`config.mk`:
```
export PLATFORM = ihp-sg13g2
export DESIGN_NAME = sample_player
export DESIGN_NICKNAME = d
export VERILOG_FILES = /design/src/rtl/drum_pkg.sv /design/src/rtl/rise_detect.sv /design/src/rtl/sample_player.sv
export SDC_FILE = /design/constraint.sdc
export NUM_CORES = 1
export LEC_CHECK = 0
export ABC_AREA = 1
export BUFFER_PORTS_ARGS = -buffer_cell sg13g2_buf_2
export CAP_MARGIN = 40
export CELL_PAD_IN_SITES_DETAIL_PLACEMENT = 0
export CELL_PAD_IN_SITES_GLOBAL_PLACEMENT = 2
export CORE_MARGIN = 25
export CORE_UTILIZATION = 32
export CTS_CLUSTER_SIZE = 8
export DETAILED_ROUTE_END_ITERATION = 8
export PLACE_DENSITY = 0.75
export SLEW_MARGIN = 20
export SYNTH_ARGS = -nofsm -noshare
export SYNTH_HDL_FRONTEND = slang
export SYNTH_SLANG_ARGS = --single-unit
```
`constraint.sdc`:
```
create_clock -name CLOCK_50 -period 1.7 [get_ports CLOCK_50]
set_input_delay 0.34 -clock CLOCK_50 [delete_from_list [all_inputs] [get_ports CLOCK_50]]
set_output_delay 0.34 -clock CLOCK_50 [all_outputs]
set_load 0.01 [all_outputs]
```
`src/rtl/drum_pkg.sv`:
```
// Shared types for the drum sample player: sample width, signed sample
// type, player state encoding and the optional gain attenuator.
package drum_pkg;

   localparam int SAMPLE_W = 24;

   typedef logic signed [SAMPLE_W-1:0] sample_t;

   typedef enum logic [1:0] {
      IDLE,
      PRIME,
      PLAY
   } player_state_t;

   function automatic sample_t attenuate(sample_t d, logic [1:0] g);
      return d >>> g;
   endfunction

endpackage

```
`src/rtl/rise_detect.sv`:
```
// Single-bit rising-edge detector: one-cycle pulse on a 0->1 transition.
module rise_detect (
   input  logic CLOCK_50,
   input  logic reset,
   input  logic d,
   output logic rise
);

   logic d_q;

   always_ff @(posedge CLOCK_50 or negedge reset) begin
      if (!reset) d_q <= 1'b0;
      else        d_q <= d;
   end

   assign rise = d & ~d_q;

endmodule

```
`src/rtl/sample_player.sv`:
```
// One-shot drum sample player streaming an external ROM to the codec.
// Optional output attenuation is enabled with SAMPLE_PLAYER_GAIN_EN.
module sample_player
   import drum_pkg::*;
#(
   parameter int SAMPLE_LEN = 12000,
   parameter int ADDR_W     = 14
) (
   input  logic              CLOCK_50,
   input  logic              reset,
   input  logic              trigger,
   input  logic              sample_req,
`ifdef SAMPLE_PLAYER_GAIN_EN
   input  logic [1:0]        gain,
`endif
   output logic [ADDR_W-1:0] rom_addr,
   input  logic [23:0]       rom_data,
   output logic [23:0]       wav,
   output logic              wav_strobe,
   output logic              busy
);

   localparam logic [ADDR_W-1:0] LAST  = ADDR_W'(SAMPLE_LEN - 1);
   localparam logic [ADDR_W-1:0] FIRST = (SAMPLE_LEN > 1) ? ADDR_W'(1) : '0;

   player_state_t     state, state_d;
   logic [ADDR_W-1:0] idx, idx_d;
   logic [ADDR_W-1:0] addr_d;
   sample_t           wav_q, wav_d;
   logic              strobe_d;
   logic              req_rise;
   sample_t           level;

   rise_detect u_rise (
      .CLOCK_50 (CLOCK_50),
      .reset    (reset),
      .d        (sample_req),
      .rise     (req_rise)
   );

`ifdef SAMPLE_PLAYER_GAIN_EN
   assign level = attenuate(sample_t'(rom_data), gain);
`else
   assign level = sample_t'(rom_data);
`endif

   always_ff @(posedge CLOCK_50 or negedge reset) begin
      if (!reset) begin
         state      <= IDLE;
         idx        <= '0;
         rom_addr   <= '0;
         wav_q      <= '0;
         wav_strobe <= 1'b0;
      end else begin
         state      <= state_d;
         idx        <= idx_d;
         rom_addr   <= addr_d;
         wav_q      <= wav_d;
         wav_strobe <= strobe_d;
      end
   end

   // Trigger outranks everything, including a same-cycle request edge.
   always_comb begin
      state_d  = state;
      idx_d    = idx;
      addr_d   = rom_addr;
      wav_d    = wav_q;
      strobe_d = 1'b0;
      priority case (1'b1)
         trigger: begin
            state_d = PRIME;
            addr_d  = '0;
         end
         state == PRIME: begin
            wav_d    = level;
            strobe_d = 1'b1;
            idx_d    = '0;
            addr_d   = FIRST;
            state_d  = PLAY;
         end
         state == PLAY && req_rise: begin
            strobe_d = 1'b1;
            if (idx == LAST) begin
               wav_d   = '0;
               addr_d  = '0;
               state_d = IDLE;
            end else begin
               wav_d  = level;
               idx_d  = idx + 1'b1;
               addr_d = (rom_addr == LAST) ? LAST : rom_addr + 1'b1;
            end
         end
         default: ;
      endcase
   end

   assign wav  = wav_q;
   assign busy = (state != IDLE);

endmodule

```
`ihp-sg13g2_excerpts/config.mk`:
```
# From ihp-sg13g2/config.mk (excerpt)
# A value set with ?= is a default, which the design's own settings replace.
export DONT_USE_CELLS += \
sg13g2_lgcp_1 \
sg13g2_sighold \
sg13g2_slgcp_1 \
sg13g2_dfrbp_2
export IO_PLACER_V ?= Metal2
export IO_PLACER_H ?= Metal3
export CORE_MARGIN ?= 17.5
export PLACE_DENSITY ?= 0.65
export MIN_ROUTING_LAYER    ?= Metal2
export MAX_ROUTING_LAYER    ?= Metal5
```
`ihp-sg13g2_excerpts/tech.lef`:
```
# From ihp-sg13g2/lef/sg13g2_tech.lef (excerpt)
LAYER Metal1
  TYPE ROUTING ;
  DIRECTION HORIZONTAL ;
  PITCH 0.42 ;
  WIDTH 0.16 ;
END Metal1
LAYER Metal2
  TYPE ROUTING ;
  DIRECTION VERTICAL ;
  PITCH 0.48 ;
  WIDTH 0.20 ;
END Metal2
LAYER Metal3
  TYPE ROUTING ;
  DIRECTION HORIZONTAL ;
  PITCH 0.42 ;
  WIDTH 0.20 ;
END Metal3
LAYER Metal4
  TYPE ROUTING ;
  DIRECTION VERTICAL ;
  PITCH 0.48 ;
  WIDTH 0.20 ;
END Metal4
LAYER Metal5
  TYPE ROUTING ;
  DIRECTION HORIZONTAL ;
  PITCH 0.42 ;
  WIDTH 0.20 ;
END Metal5
# From ihp-sg13g2/lef/sg13g2_stdcell.lef (excerpt)
SITE CoreSite
  CLASS CORE ;
  SIZE 0.48 BY 3.78 ;
END CoreSite
```
`ihp-sg13g2_excerpts/setRC.tcl`:
```
# From ihp-sg13g2/setRC.tcl (excerpt)
# kohm/um and pF/um, for estimates until the routed wires are extracted.
set_layer_rc -layer Metal2 -resistance 2.53519E-03 -capacitance 1.69121E-04
set_layer_rc -layer Metal3 -resistance 1.54329E-03 -capacitance 1.82832E-04
set_layer_rc -layer Metal4 -resistance 6.31424E-04 -capacitance 1.66454E-04
set_layer_rc -layer Metal5 -resistance 6.84051E-04 -capacitance 8.57431E-05
set_wire_rc -signal -resistance 2.07259E-03 -capacitance 1.73072E-04
set_wire_rc -clock -resistance 2.48603E-03 -capacitance 1.44812E-04
```
`ihp-sg13g2_excerpts/cells.lib`:
```
/* Excerpt of the cell library that the flow read, with its values unchanged. Cells: for some kinds
   of gate, the type with the most total area after synthesis. Some cells of the worst setup path
   after synthesis are included. Some of that path's arcs have their delay table, in full. Other
   cells, attributes and tables are omitted. */
/* ihp-sg13g2/lib/sg13g2_stdcell_typ_1p20V_25C.lib */
library (sg13g2_stdcell_typ_1p20V_25C) {
  delay_model : table_lookup;
  capacitive_load_unit (1,pf);
  leakage_power_unit : "1pW";
  time_unit : "1ns";
  voltage_unit : "1V";
  nom_temperature : 25;
  nom_voltage : 1.2;
  operating_conditions (sg13g2_stdcell_typ_1p20V_25C) {
    process : 1;
    temperature : 25;
    voltage : 1.2;
  }
  lu_table_template (TIMING_DELAY_7x7ds1) {
    variable_1 : input_net_transition;
    variable_2 : total_output_net_capacitance;
  }
  cell (sg13g2_buf_8) {
    area : 23.5872;
    pin (X) {
      direction : "output";
      function : "A";
      timing () {
        related_pin : "A";
        timing_sense : positive_unate;
        timing_type : combinational;
        cell_rise (TIMING_DELAY_7x7ds1) {
          index_1 ("0.0186, 0.0966, 0.174, 0.3294, 0.6408, 1.263, 2.5074");
          index_2 ("0.001, 0.1872, 0.312, 0.5184, 0.864, 1.44, 2.4");
          values ( \
            "0.0558704, 0.128711, 0.172578, 0.244419, 0.365035, 0.565099, 0.898737", \
            "0.0936785, 0.167695, 0.211413, 0.283443, 0.403843, 0.604508, 0.938082", \
            "0.118276, 0.194256, 0.23788, 0.309986, 0.430223, 0.630608, 0.964049", \
            "0.153844, 0.234287, 0.277558, 0.348997, 0.468887, 0.668695, 1.00243", \
            "0.202884, 0.292883, 0.335451, 0.406911, 0.526009, 0.725633, 1.05896", \
            "0.269509, 0.377137, 0.419155, 0.489546, 0.608051, 0.806617, 1.13888", \
            "0.359444, 0.487487, 0.536873, 0.606497, 0.725066, 0.923544, 1.25452" \
          );
        }
      }
    }
    pin (A) {
      direction : "input";
      capacitance : 0.00856578;
    }
  }
  cell (sg13g2_dfrbpq_1) {
    area : 48.9888;
    cell_leakage_power : 510.516;
    pin (Q) {
      direction : "output";
      function : "IQ";
    }
    pin (CLK) {
      direction : "input";
      capacitance : 0.00276968;
    }
    pin (D) {
      direction : "input";
      capacitance : 0.00141962;
    }
    pin (RESET_B) {
      direction : "input";
      capacitance : 0.00508666;
    }
    ff (IQ,IQN) {
      clear : "RESET_B'";
      clocked_on : "CLK";
      next_state : "D";
    }
  }
  cell (sg13g2_inv_1) {
    area : 5.4432;
    cell_leakage_power : 63.0032;
    pin (Y) {
      direction : "output";
      function : "!(A)";
    }
    pin (A) {
      direction : "input";
      capacitance : 0.00286745;
    }
  }
  cell (sg13g2_nand2_1) {
    area : 7.2576;
    cell_leakage_power : 81.2456;
    pin (Y) {
      direction : "output";
      function : "!(A*B)";
    }
    pin (A) {
      direction : "input";
      capacitance : 0.00288593;
    }
    pin (B) {
      direction : "input";
      capacitance : 0.00297812;
    }
  }
  cell (sg13g2_nand2_2) {
    area : 10.8864;
    pin (Y) {
      direction : "output";
      function : "!(A*B)";
      timing () {
        related_pin : "A";
        timing_sense : negative_unate;
        timing_type : combinational;
        cell_rise (TIMING_DELAY_7x7ds1) {
          index_1 ("0.0186, 0.0966, 0.174, 0.3294, 0.6408, 1.263, 2.5074");
          index_2 ("0.001, 0.0468, 0.078, 0.1296, 0.216, 0.36, 0.6");
          values ( \
            "0.0204448, 0.0866931, 0.130066, 0.201709, 0.321519, 0.521535, 0.854174", \
            "0.0389719, 0.129352, 0.17423, 0.246253, 0.366263, 0.566894, 0.898911", \
            "0.0479238, 0.162963, 0.213153, 0.287989, 0.408361, 0.608127, 0.94122", \
            "0.0586559, 0.215349, 0.278572, 0.365618, 0.493871, 0.696396, 1.0294", \
            "0.0700427, 0.290943, 0.376267, 0.490198, 0.644725, 0.866484, 1.20814", \
            "0.0791267, 0.387389, 0.510154, 0.665455, 0.870482, 1.14542, 1.53377", \
            "0.0791996, 0.503868, 0.678895, 0.90381, 1.19155, 1.56492, 2.05927" \
          );
        }
      }
    }
    pin (A) {
      direction : "input";
      capacitance : 0.00559162;
    }
    pin (B) {
      direction : "input";
      capacitance : 0.00571313;
    }
  }
  cell (sg13g2_nor3_2) {
    area : 16.3296;
    pin (Y) {
      direction : "output";
      function : "!(A+B+C)";
      timing () {
        related_pin : "C";
        timing_sense : negative_unate;
        timing_type : combinational;
        cell_rise (TIMING_DELAY_7x7ds1) {
          index_1 ("0.0186, 0.0966, 0.174, 0.3294, 0.6408, 1.263, 2.5074");
          index_2 ("0.001, 0.0468, 0.078, 0.1296, 0.216, 0.36, 0.6");
          values ( \
            "0.0462979, 0.253526, 0.390759, 0.617562, 0.997037, 1.62928, 2.68308", \
            "0.0695274, 0.282839, 0.420789, 0.648393, 1.02916, 1.66096, 2.71514", \
            "0.0837911, 0.313448, 0.451341, 0.678827, 1.05892, 1.69223, 2.74592", \
            "0.103388, 0.372808, 0.514885, 0.74282, 1.1224, 1.75539, 2.80949", \
            "0.131708, 0.469908, 0.631673, 0.872589, 1.25616, 1.88833, 2.94145", \
            "0.171893, 0.606864, 0.806901, 1.08925, 1.50625, 2.1514, 3.20189", \
            "0.229713, 0.794729, 1.05377, 1.40776, 1.91268, 2.63493, 3.73142" \
          );
        }
      }
    }
    pin (A) {
      direction : "input";
      capacitance : 0.00575969;
    }
    pin (B) {
      direction : "input";
      capacitance : 0.0057518;
    }
    pin (C) {
      direction : "input";
      capacitance : 0.00557185;
    }
  }
  cell (sg13g2_o21ai_1) {
    area : 9.072;
    cell_leakage_power : 126.64;
    pin (Y) {
      direction : "output";
      function : "!((A1+A2)*B1)";
    }
    pin (A1) {
      direction : "input";
      capacitance : 0.00337155;
    }
    pin (A2) {
      direction : "input";
      capacitance : 0.0033406;
    }
    pin (B1) {
      direction : "input";
      capacitance : 0.00320963;
    }
  }
}
```
Cells and area after synthesis, for the excerpt's cell types.
Instances and area: dfrbpq_1 (number 56, total area 2743.4 um^2); nand2_1 (number 44, total area 319.3 um^2); o21ai_1 (number 33, total area 299.4 um^2); inv_1 (number 53, total area 288.5 um^2); buf_8 (number 3, total area 70.8 um^2); nor3_2 (number 3, total area 49.0 um^2); nand2_2 (number 4, total area 43.5 um^2); other types (16) (number 107, total area 927.2 um^2); total (number 303, total area 4741.0 um^2).

Worst setup path after synthesis, arc by arc. OpenSTA, ideal clock, no wires.

Path kind: input-to-reg. Input arrival: 0.3400 ns.

Arc by arc: nand2_1 (pins B -> Y, edge in and out rise -> fall, input transition 0.0000 ns, load capacitance 0.0054 pF, arc delay 0.0469 ns); nor3_2 (pins C -> Y, edge in and out fall -> rise, input transition 0.0514 ns, load capacitance 0.0059 pF, arc delay 0.0786 ns); nand2_1 (pins A -> Y, edge in and out rise -> fall, input transition 0.0782 ns, load capacitance 0.0077 pF, arc delay 0.0800 ns); nand2_2 (pins A -> Y, edge in and out fall -> rise, input transition 0.0649 ns, load capacitance 0.0087 pF, arc delay 0.0450 ns); buf_8 (pins A -> X, edge in and out rise -> rise, input transition 0.0366 ns, load capacitance 0.0344 pF, arc delay 0.0777 ns); nand2_2 (pins B -> Y, edge in and out rise -> fall, input transition 0.0312 ns, load capacitance 0.0252 pF, arc delay 0.0912 ns); nor2_2 (pins B -> Y, edge in and out fall -> rise, input transition 0.0920 ns, load capacitance 0.0118 pF, arc delay 0.0893 ns); inv_2 (pins A -> Y, edge in and out rise -> fall, input transition 0.0771 ns, load capacitance 0.0111 pF, arc delay 0.0467 ns); nor2_1 (pins B -> Y, edge in and out fall -> rise, input transition 0.0330 ns, load capacitance 0.0060 pF, arc delay 0.0698 ns); nor2_1 (pins B -> Y, edge in and out rise -> fall, input transition 0.0766 ns, load capacitance 0.0028 pF, arc delay 0.0434 ns); nor3_1 (pins C -> Y, edge in and out fall -> rise, input transition 0.0280 ns, load capacitance 0.0014 pF, arc delay 0.0616 ns).

Data arrival time: 1.0703 ns. Data required time: 1.5704 ns. Path slack: 0.5002 ns.

==> impl_results.md <==
- Clock Latency Late Sink: 0.23 ns
- Initial antenna violation count: 0
- Vias: 2134
- Synth warn: 1
- Synth Flop Type: dfrbpq_1
- Synth Register Bits: 56
- Fmax: 745.1 MHz
- DR vias/cell: 5.416
- Cell Chain, Critical Path: nand2_2 -> nor2_2 -> inv_2 -> nand2_2 -> buf_1 -> buf_1 -> buf_1 -> o21ai_1
- Worst slew pin tran: 0.3191 ns
- Cell count after synthesis: 303
- Num CTS Buffers: 9
- Grt total ovfl: 0
- Critical path class: flip-flop to flip-flop
- Routed WL: 9508 microns
- CP max stage cell: dfrbpq_1
- DR iter-0 viols: 81
- CP delay by family, top: buffers and inverters
- Top post-synthesis cells by area: dfrbpq_1 58%, nand2_1 6.7%, o21ai_1 6.3%
- Final setup viols: 0
- Worst EP arrival: 1.45 ns
- Final min period: 1.342 ns
- Pwr Density: 640.1 mW/mm^2
- Critical path endpoint: wav[19]
- Post-CTS setup buffers: 0
- Worst min-delay path class: input pin to flip-flop
- Count of max-cap constraint violations: 0
- Most common cell in the netlist: dfrbpq_1
- Seq/Total Area, Yosys: 57.86%
- Largest net degree at the start of global routing: 9
- R2r setup slk: 0.36 ns
- Placed cell count: 385
- IO Count: 68
- Worst-path fanout max: 8
- Peak VDD IR: 13390 uV
- Metal2 Resource Use GR: 9.920%
- Die width: 171.7 microns
- Lkg Pwr: 557.7 nW
- Syn Nets: 331
- Fin crit share: 78.94%
- CP startpoint kind: flip-flop
- Worst r2r src: state[0]
- Synth cell types: 23
- GR Layer Usage Metal4: 0%
- Leading area contributor after synthesis: dfrbpq_1
- GR Util All Layers: 4.457%
- Std cell rows: 31
- Max Root-Sink Buffers: 2
- Clock Pin Slew Worst Setup and Hold Paths: 0.05 ns
- Synth top area share: 57.86%
- Worst Skew: 0.004356 ns
- CTS root buf: buf_4
- Port Buffers: 67
- Gp weighted congestion: 0.5544
- Die H: 171.7 microns
- Grt peak-use layer: Metal2
- Setup crit start: state[0]
- Setup ws final: 0.3580 ns
- CP Depth: 8
- Post-CTS sizing: 0
- Cts hold-fix bufs: 0
- RR Endpoint: wav[19]
- Nets: 424
- Synthesized area per cell: 15.65 sq um
- Mapped Area: 0.004741 sq mm
- Crit path top cell by count: buf_1
- Pre-antenna DRT Iters: 4
- Core area: 0.01417 sq mm
- H-tree levels: 3
- CTS tree: done
- Die ar.: 0.02949 sq mm
- Total DRC errors in the routed layout: 0
- Unrepaired setup endpoints after global routing: no
- Area delta synth->final: 16.92%
- Hold_ws: 0.1955 ns
- Relative slew slack: 87.27%
- Endpoint type of the worst setup path: flip-flop
- Outcome: completed
- Total negative slack: 0 ns
- Antenna viol nets, final: 0
- Vias in the first global route: 2342
- Metal3 Usage GRT: 8.061%
- Pre-CTS setup slack: 0.2322 ns
- Diode count: 0
- Critical path's largest stage delay: 0.23 ns
- Required @ worst endpoint: 1.81 ns
- Starting Density: 33.45%
- Tap cells: 0
- Clock sink count: 56
- Hold Violations, Final: 0
- DR WL/cell: 24.13 microns
- Non-filler cells, final: 394
- Top cells by count, synth: 56 x dfrbpq_1, 53 x inv_1, 44 x nand2_1
- Share of cells above drive strength 1: 23.35%
- Worst path bufs/invs: 4
- Post-DP HPWL: 7728 microns
- Reg2reg path depth: 8
- Final core occ: 39.11%
- First-pass GRT wire length: 14850 microns
- Pins over their slew limit: 0
- Max-fanout violation count: 0
## cell usage in the layout (no fill, tap or decap)
| cell | netlist | layout |
|---|---|---|
| o21ai_1 | 33 | 33 |
| buf_2 | 0 | 69 |
| nand2b_1 | 4 | 4 |
| nor2b_1 | 6 | 6 |
| nand2_1 | 44 | 44 |
| and2_1 | 2 | 2 |
| buf_4 | 0 | 9 |
| nor2_2 | 3 | 3 |
| inv_1 | 53 | 53 |
| nand3_1 | 10 | 10 |
| nor3_2 | 3 | 3 |
| nor3_1 | 22 | 22 |
| nand4_1 | 4 | 4 |
| nand3b_1 | 1 | 1 |
| nor2_1 | 35 | 35 |
| nor4_1 | 2 | 2 |
| a21oi_1 | 8 | 8 |
| dfrbpq_1 | 56 | 56 |
| buf_1 | 4 | 20 |
| xor2_1 | 1 | 1 |
| nand2_2 | 4 | 4 |
| inv_4 | 1 | 1 |
| a221oi_1 | 1 | 1 |
| inv_2 | 3 | 3 |
## state kept, by name (all words and copies together), names as in the netlist
name        count
state           2
idx            14
wav_strobe      1
u_rise.d_q      1
rom_addr       14
wav            24
## through the flow
step	instance area (sq um)	power, W
6_report	5543	0.003548
5_1_grt	5543	0.003746
4_1_cts	5543	0.003599
3_5_place_dp	5412	0.003133
3_3_place_gp	5412	0.003132
2_1_floorplan	4741	0.002750
## worst min path at each step
stage / start / to / slack, ns / cells after the start
2_1_floorplan: idx[5] / idx[5] / 0.27 / 2
3_3_place_gp: wav[20] / wav[20] / 0.29 / 2
3_5_place_dp: wav[13] / wav[13] / 0.29 / 2
4_1_cts: sample_req / u_rise.d_q / 0.19 / 1
5_1_grt: sample_req / u_rise.d_q / 0.16 / 1
6_report: sample_req / u_rise.d_q / 0.20 / 1
## final cells by class
cell class	instances	area, sq um
inverters	57	321.1
repair buffers	89	771.1
flip-flops and latches	56	2743
multi-input cells	183	1577
clock buffers	9	130.6
fillers	912	8631
## routing by layer
metal	up-vias	wire length [microns]
Metal4	0	24
Metal5	-	0
Metal1	1183	-
Metal2	943	4549
Metal3	8	4934
## logic make-up (layout without fill, tap and decap cells)
| family | after synthesis | after routing | synth area share (%) |
|---|---|---|---|
| AOI/OAI and AO/OA | 42 | 42 | 8.152 |
| xor gates and xnor gates | 1 | 1 | 0.3062 |
| buffers and inverters | 64 | 155 | 8.879 |
| DFF | 56 | 56 | 57.86 |
| and+or+nand+nor | 140 | 140 | 24.80 |
## power breakdown
part           internal [W]  switching [W]
Clock              0.000196       0.000270
Sequential          0.00222       0.000110
Combinational      0.000311       0.000444
Power figures use the tool's default switching activity.
